<file path="config.mk">
export PLATFORM = ihp-sg13g2
export DESIGN_NAME = ahb_cmd_master
export DESIGN_NICKNAME = d
export VERILOG_FILES = /design/src/rtl/ahb_pkg.sv /design/src/rtl/ahb_cmd_fifo.sv /design/src/rtl/ahb_cmd_master.sv
export SDC_FILE = /design/constraint.sdc
export NUM_CORES = 1
export LEC_CHECK = 0
export BUFFER_PORTS_ARGS = -buffer_cell sg13g2_buf_2
export CORE_MARGIN = 24
export CORE_UTILIZATION = 50
export CTS_BUF_LIST = sg13g2_buf_16
export DETAILED_ROUTE_END_ITERATION = 12
export PLACE_DENSITY = 0.81
export SYNTH_ARGS = -nofsm -noshare
export SYNTH_HDL_FRONTEND = slang
export SYNTH_SLANG_ARGS = --single-unit
</file>
<file path="constraint.sdc">
create_clock -name hclk -period 1.1 [get_ports hclk]
set_input_delay 0.055 -clock hclk [delete_from_list [all_inputs] [get_ports hclk]]
set_output_delay 0.055 -clock hclk [all_outputs]
set_load 0.03 [all_outputs]
</file>
<file path="src/rtl/ahb_pkg.sv">
// Shared AHB-Lite encodings, FSM state type and lane helpers for the command master.
package ahb_pkg;

    localparam int unsigned DATA_WIDTH = 32;

    localparam logic [1:0] HTRANS_IDLE   = 2'b00;
    localparam logic [1:0] HTRANS_NONSEQ = 2'b10;

    localparam logic [2:0] HSIZE_BYTE = 3'd0;
    localparam logic [2:0] HSIZE_HALF = 3'd1;
    localparam logic [2:0] HSIZE_WORD = 3'd2;

    localparam logic [1:0] HRESP_OKAY  = 2'b00;
    localparam logic [1:0] HRESP_ERROR = 2'b01;

    typedef enum logic [1:0] {
        ST_IDLE = 2'd0,
        ST_ADDR = 2'd1,
        ST_DATA = 2'd2,
        ST_RESP = 2'd3
    } state_t;

    // Size/alignment combinations the bus cannot carry as a single transfer.
    function automatic logic cmd_illegal(input logic [2:0] size, input logic [1:0] lane);
        case (size)
            HSIZE_BYTE: cmd_illegal = 1'b0;
            HSIZE_HALF: cmd_illegal = lane[0];
            HSIZE_WORD: cmd_illegal = (lane != 2'b00);
            default:    cmd_illegal = 1'b1;
        endcase
    endfunction

    function automatic logic [DATA_WIDTH-1:0] size_mask(input logic [2:0] size);
        case (size)
            HSIZE_BYTE: size_mask = DATA_WIDTH'(32'h0000_00FF);
            HSIZE_HALF: size_mask = DATA_WIDTH'(32'h0000_FFFF);
            default:    size_mask = '1;
        endcase
    endfunction

    // Right-justified data moved onto the byte lanes selected by the address.
    function automatic logic [DATA_WIDTH-1:0] place_wdata(input logic [DATA_WIDTH-1:0] data,
                                                          input logic [2:0]            size,
                                                          input logic [1:0]            lane);
        place_wdata = (data & size_mask(size)) << {lane, 3'b000};
    endfunction

    // Lane-placed bus data brought back to right-justified, zero-extended form.
    function automatic logic [DATA_WIDTH-1:0] extract_rdata(input logic [DATA_WIDTH-1:0] data,
                                                            input logic [2:0]            size,
                                                            input logic [1:0]            lane);
        extract_rdata = (data >> {lane, 3'b000}) & size_mask(size);
    endfunction

endpackage

</file>
<file path="src/rtl/ahb_cmd_fifo.sv">
// Synchronous command FIFO; registered occupancy flags, wrap-bit pointers.
module ahb_cmd_fifo #(
    parameter int unsigned DEPTH = 2,
    parameter type payload_t = logic [31:0]
) (
    input  logic     hclk,
    input  logic     hresetn,
    input  logic     push,
    input  payload_t in_data,
    output logic     in_ready,
    input  logic     pop,
    output payload_t out_data,
    output logic     empty
);

    localparam int unsigned IW = $clog2(DEPTH);
    localparam int unsigned PW = IW + 1;

    payload_t        mem [DEPTH];
    logic [PW-1:0]   wptr_q, rptr_q;
    logic [PW-1:0]   wptr_d, rptr_d;
    logic            push_c, pop_c;
    logic            full_d, empty_d;

    assign push_c = push & in_ready;
    assign pop_c  = pop & ~empty;

    // Next-pointer and flag computation; in_ready is the registered complement of full.
    always_comb begin
        wptr_d  = wptr_q + PW'(push_c);
        rptr_d  = rptr_q + PW'(pop_c);
        full_d  = (wptr_d[IW] != rptr_d[IW]) && (wptr_d[IW-1:0] == rptr_d[IW-1:0]);
        empty_d = (wptr_d == rptr_d);
    end

    always_ff @(posedge hclk or negedge hresetn) begin
        if (!hresetn) begin
            wptr_q   <= '0;
            rptr_q   <= '0;
            empty    <= 1'b1;
            in_ready <= 1'b0;
        end else begin
            wptr_q   <= wptr_d;
            rptr_q   <= rptr_d;
            empty    <= empty_d;
            in_ready <= ~full_d;
        end
    end

    always_ff @(posedge hclk) begin
        if (push_c) begin
            mem[wptr_q[IW-1:0]] <= in_data;
        end
    end

    assign out_data = mem[rptr_q[IW-1:0]];

endmodule

</file>
<file path="src/rtl/ahb_cmd_master.sv">
// Command-driven AHB-Lite master: one non-pipelined transfer per buffered command.
module ahb_cmd_master
    import ahb_pkg::*;
#(
    parameter int unsigned ADDR_WIDTH = 16,
    parameter int unsigned CMD_DEPTH  = 2
) (
    input  logic                  hclk,
    input  logic                  hresetn,
    input  logic                  cmd_valid,
    output logic                  cmd_ready,
    input  logic                  cmd_write,
    input  logic [2:0]            cmd_size,
    input  logic [ADDR_WIDTH-1:0] cmd_addr,
    input  logic [31:0]           cmd_wdata,
    output logic                  rsp_valid,
    input  logic                  rsp_ready,
    output logic [31:0]           rsp_rdata,
    output logic                  rsp_err,
    output logic                  hsel_o,
    output logic [1:0]            htrans_o,
    output logic [2:0]            hsize_o,
    output logic                  hwrite_o,
    output logic [ADDR_WIDTH-1:0] haddr_o,
    output logic [31:0]           hwdata_o,
    input  logic                  hready_i,
    input  logic [1:0]            hresp_i,
    input  logic [31:0]           hrdata_i
);

    typedef struct packed {
        logic                  write;
        logic [2:0]            size;
        logic [ADDR_WIDTH-1:0] addr;
        logic [DATA_WIDTH-1:0] wdata;
    } cmd_t;

    cmd_t cmd_in_c, head_c;
    logic fifo_empty_c;
    logic pop_c;
    logic bus_err_c;

    state_t                  state_q, state_d;
    logic [DATA_WIDTH-1:0]   wdata_q, wdata_d;
    logic                    hsel_d, hwrite_d, rsp_valid_d, rsp_err_d;
    logic [1:0]              htrans_d;
    logic [2:0]              hsize_d;
    logic [ADDR_WIDTH-1:0]   haddr_d;
    logic [DATA_WIDTH-1:0]   hwdata_d, rsp_rdata_d;

    assign cmd_in_c = '{write: cmd_write, size: cmd_size, addr: cmd_addr, wdata: cmd_wdata};

    ahb_cmd_fifo #(
        .DEPTH     (CMD_DEPTH),
        .payload_t (cmd_t)
    ) u_fifo (
        .hclk     (hclk),
        .hresetn  (hresetn),
        .push     (cmd_valid),
        .in_data  (cmd_in_c),
        .in_ready (cmd_ready),
        .pop      (pop_c),
        .out_data (head_c),
        .empty    (fifo_empty_c)
    );

    // Next state and next registered outputs; everything holds unless a transition moves it.
    always_comb begin
        state_d     = state_q;
        wdata_d     = wdata_q;
        hsel_d      = hsel_o;
        htrans_d    = htrans_o;
        hsize_d     = hsize_o;
        hwrite_d    = hwrite_o;
        haddr_d     = haddr_o;
        hwdata_d    = hwdata_o;
        rsp_valid_d = rsp_valid;
        rsp_rdata_d = rsp_rdata;
        rsp_err_d   = rsp_err;
        pop_c       = 1'b0;
        bus_err_c   = (hresp_i & HRESP_ERROR) != HRESP_OKAY;

        case (state_q)
            ST_IDLE: begin
                if (!fifo_empty_c) begin
                    pop_c = 1'b1;
                    if (cmd_illegal(head_c.size, head_c.addr[1:0])) begin
                        // Rejected locally: no bus cycle is issued.
                        state_d     = ST_RESP;
                        rsp_valid_d = 1'b1;
                        rsp_err_d   = 1'b1;
                        rsp_rdata_d = '0;
                    end else begin
                        state_d  = ST_ADDR;
                        hsel_d   = 1'b1;
                        htrans_d = HTRANS_NONSEQ;
                        hsize_d  = head_c.size;
                        hwrite_d = head_c.write;
                        haddr_d  = head_c.addr;
                        wdata_d  = head_c.wdata;
                    end
                end
            end
            ST_ADDR: begin
                if (hready_i) begin
                    state_d  = ST_DATA;
                    hsel_d   = 1'b0;
                    htrans_d = HTRANS_IDLE;
                    hwdata_d = place_wdata(wdata_q, hsize_o, haddr_o[1:0]);
                end
            end
            ST_DATA: begin
                if (hready_i) begin
                    state_d     = ST_RESP;
                    rsp_valid_d = 1'b1;
                    rsp_err_d   = bus_err_c;
                    rsp_rdata_d = (hwrite_o || bus_err_c) ? '0
                                : extract_rdata(hrdata_i, hsize_o, haddr_o[1:0]);
                end
            end
            ST_RESP: begin
                if (rsp_ready) begin
                    state_d     = ST_IDLE;
                    rsp_valid_d = 1'b0;
                end
            end
            default: state_d = ST_IDLE;
        endcase
    end

    always_ff @(posedge hclk or negedge hresetn) begin
        if (!hresetn) begin
            state_q   <= ST_IDLE;
            wdata_q   <= '0;
            hsel_o    <= 1'b0;
            htrans_o  <= HTRANS_IDLE;
            hsize_o   <= '0;
            hwrite_o  <= 1'b0;
            haddr_o   <= '0;
            hwdata_o  <= '0;
            rsp_valid <= 1'b0;
            rsp_rdata <= '0;
            rsp_err   <= 1'b0;
        end else begin
            state_q   <= state_d;
            wdata_q   <= wdata_d;
            hsel_o    <= hsel_d;
            htrans_o  <= htrans_d;
            hsize_o   <= hsize_d;
            hwrite_o  <= hwrite_d;
            haddr_o   <= haddr_d;
            hwdata_o  <= hwdata_d;
            rsp_valid <= rsp_valid_d;
            rsp_rdata <= rsp_rdata_d;
            rsp_err   <= rsp_err_d;
        end
    end

endmodule
</file>
==> key figures <==
Yosys
  • Main synth FF type: dfrbpq_1
  • Syn avg cell area: roughly 20 sq um
  • Synth top area share: 0.586
  • Main combinational cell family by area after synthesis: multiplexers
  • YS warnings: 1
  • Syn Inst Count: 945
  • XOR/XNOR Fraction of Synth Area: 0.00451
  • Compound-Gate Fraction of Synth Area: 0.0909
  • Yosys top cell by area: dfrbpq_1
  • Sequential fraction of the synthesis area: 0.586
  • Synth cell types: 31
  • Mapped cell area: just under 20,000 sq um
  • Multiplexer area fraction after synthesis: 0.158
  • Dominant cells by area after synthesis: dfrbpq_1 (59%), mux2_1 (16%), a21oi_1 (5.4%)
  • Simple-Gate Fraction of Synth Area: 0.114
  • Seq cells post-synth: 231

Clock tree
  • CTS Buffer Depth: 3
  • H-Tree Depth: 3
  • CTS tree: built
  • Root buffer cell: buf_16
  • Clk slew on worst S/H paths: 20 ps
  • Number of CTS-inserted buffers: 38
  • Clock sink count: 231
  • Worst skew pair latency: 260 ps

Timing
  • Final Cycle Share: 1.06
  • Hold Vio Cnt, Final: 0
  • Final Max Slew Viols: 0
  • RSZ-0062 raised after global routing: yes
  • Fmax: roughly 860 MHz
  • Setup ws final: -68.4 ps
  • Clock skew: 6.28 ps
  • Count of final setup violators: 74
  • Least-Margin Pin Slew: 256 ps
  • Final min period: 1170 ps
  • Max-fanout violation count: 0
  • Slew margin rel.: 0.898
  • Final setup TNS: -1150 ps

Pwr
  • Worst IR drop on VDD: 32,300 uV
  • Leakage power: between 900 and 1000 nW
  • Flop pwr share: 0.467
  • Logic pwr share: 0.326
  • Sw frac: 0.268
  • Cell internal pwr: 28.4 mW
  • NetSw: 10.4 mW
  • Clk pwr share: 0.207
  • PD cells: 1460 nW/um^2

Global route
  • Initial antenna violation count: 0
  • GRT Util Overall: 0.0886
  • Pin count of the biggest net entering global routing: 9
  • Global-route wire length before repair: 61,100 um
  • Grt total ovfl: 0
  • Vias in the first global route: 8,501

Setup path
  • Crit. Startpoint: u_fifo.mem[0][48]
  • Worst-path fanout max: 7
  • Crit path DAT: 1290 ps
  • Reg2Reg Depth: 9
  • Critical R2R Capture: wdata_q[30]
  • CP Class: reg2reg
  • Critical R2R Launch: u_fifo.mem[0][48]
  • CP endpoint kind: register
  • Critical Path Source Type: register
  • Crit path to: wdata_q[30]
  • Worst Path Required: between 1000 and 1500 ps
  • Worst R2R Setup Slack: -70 ps

Cells and area
  • Diodes inserted: 0
  • Area growth, synth to finish: 37.4%
  • Finished Cell Area: 26,600 sq um
  • Fin nets: 1,517
  • Share of layout cells above drive strength 1: 0.286

Placement
  • Port Buffer Count: 178
  • Post-DP HPWL: 31,400 um
  • Gp weighted congestion: 0.559
  • Placed cell area: roughly 23,000 sq um

Drt
  • Via Count: 8,376
  • Wire per inst: 30.6 um
  • Drt via density: 5.87
  • Routed WL: 43,700 um
  • DR iter-0 viols: 467
  • DR DRC count: 0
  • Routed wl Metal4: 1520 um
  • Wire length on Metal2: 23,500 um
  • Initial DRT Pass Iterations: 5
  • Detail Route Antenna Nets: 0
  • Routed wl Metal3: approximately 19,000 um

Run status
  • Status: complete, but fails checks
  • Failing checks: negative setup slack

Floorplan
  • Die Area: between 50,000 and 60,000 sq um
  • Core Region: approximately 38,000 sq um
  • I/O pin total: 181
  • Initial core utilization: 0.511
  • Row cnt: 51
  • Die X: 245 um
  • Well-tap cell count: 0
  • Die Height: between 200 and 250 um

Hold path
  • Hold WC Path Type: in2reg
  • Hold Path Depth: 2

Job
  • Maxcap violations: 0
-- how the worst min path moves through the flow --
stage,startpoint,to,slack (ps)
after CTS,cmd_wdata[24],u_fifo.mem[1][24],10
after detailed placement,cmd_addr[7],u_fifo.mem[0][39],250
after global routing,cmd_wdata[24],u_fifo.mem[1][24],10
after floorplan,hresetn,haddr_o[0],150
after global placement,cmd_addr[4],u_fifo.mem[0][36],250
final,cmd_wdata[24],u_fifo.mem[1][24],30
-- sequential cells by signal (all words and copies together), names as in the netlist --
name / flops
hwdata_o: 32
u_fifo.wptr_q: 2
haddr_o: 16
wdata_q: 32
state_q: 2
hsel_o: 1
u_fifo.mem: 104
u_fifo.empty: 1
hwrite_o: 1
u_fifo.in_ready: 1
u_fifo.rptr_q: 2
rsp_err: 1
rsp_valid: 1
hsize_o: 3
rsp_rdata: 32
-- power by group through the flow --
stage | logic (mW) | clock network (mW) | registers [mW]
final | 12.7 | 8.01 | 18.1
after CTS | 11.3 | 8.01 | 18.0
after global placement | 10.6 | 0 | 17.9
after global routing | 13.6 | 8.32 | 18.4
after floorplan | 6.65 | 0 | 18.4
after detailed placement | 10.9 | 0 | 18.0
-- stage by stage --
step	hold slack, ps	cells	total power, mW	setup slack, ps	utilization
final	28.8	1428	38.8	-68.4	0.702
after global routing	9.88	1428	40.3	-171	0.702
after CTS	10.0	1416	37.2	0.966	0.675
after detailed placement	253	1312	28.9	-129	0.599
after global placement	251	1311	28.6	-101	0.599
after floorplan	152	1048	25.1	7.89	-
-- metal layers --
layer,up-vias,global-route usage,share of wire
Metal2,3841,0.223,0.54
Metal1,4292,-,-
Metal4,2,0,0.035
Metal5,-,0,0.000023
Metal3,241,0.140,0.43
-- synthesized netlist by cell type, drive strengths merged, types with 7 or more instances --
cell    count
o21ai      49
nor3       11
nor2b      53
mux2      168
inv         9
a21oi     117
nand2      68
nand3b      7
nor2       81
buf        74
a22oi      15
nand3      15
dfrbpq    231
nand2b     13
and2       16
-- placed cells by master, fill, tap and decap left out, drive strengths merged --
cell	instances
a21o	6
a21oi	117
a22oi	15
and2	16
buf	402
dfrbpq	231
dlygate4sd3	51
inv	10
mux2	168
nand2	68
nand2b	13
nand3	15
nand3b	7
nor2	81
nor2b	53
nor3	11
o21ai	49
or2	1
or3	2
or4	1
tiehi	104
tielo	1
xnor2	4
xor2	2
-- repair_timing --
item | in CTS | in global routing
pin swaps | 5 | 14
hold buffers | 51 | 0
endpoints found under the setup margin | 93 | 140
gates resized for setup | 16 | 126
hold endpoints to repair | 99 | 0
setup buffers | 11 | 12
-- layout make-up --
cell class	instances	area, sq um
sequential	231	11300
inverter	9	61.7
tie	105	762
fill	1507	11300
clock buffer	41	1860
timing repair buffer	412	5080
clock inverter	1	5.44
multi-input combinational	629	7450
-- cells by family after synthesis --
logic type,after synthesis
xor+xnor,6
flops,231
simple gates,268
buf+inv,83
mux,168
other cells,2
compound gates,187
-- critical path, stage by stage (launching register included) --
cell and delay, ps:
dfrbpq_2 190, o21ai_1 120, a22oi_1 130, buf_1 100, a21oi_2 70, buf_8 130, buf_16 100, buf_2 80
nor2_1 50, a21oi_1 70
Note: power is estimated with default switching activity, not from simulation.
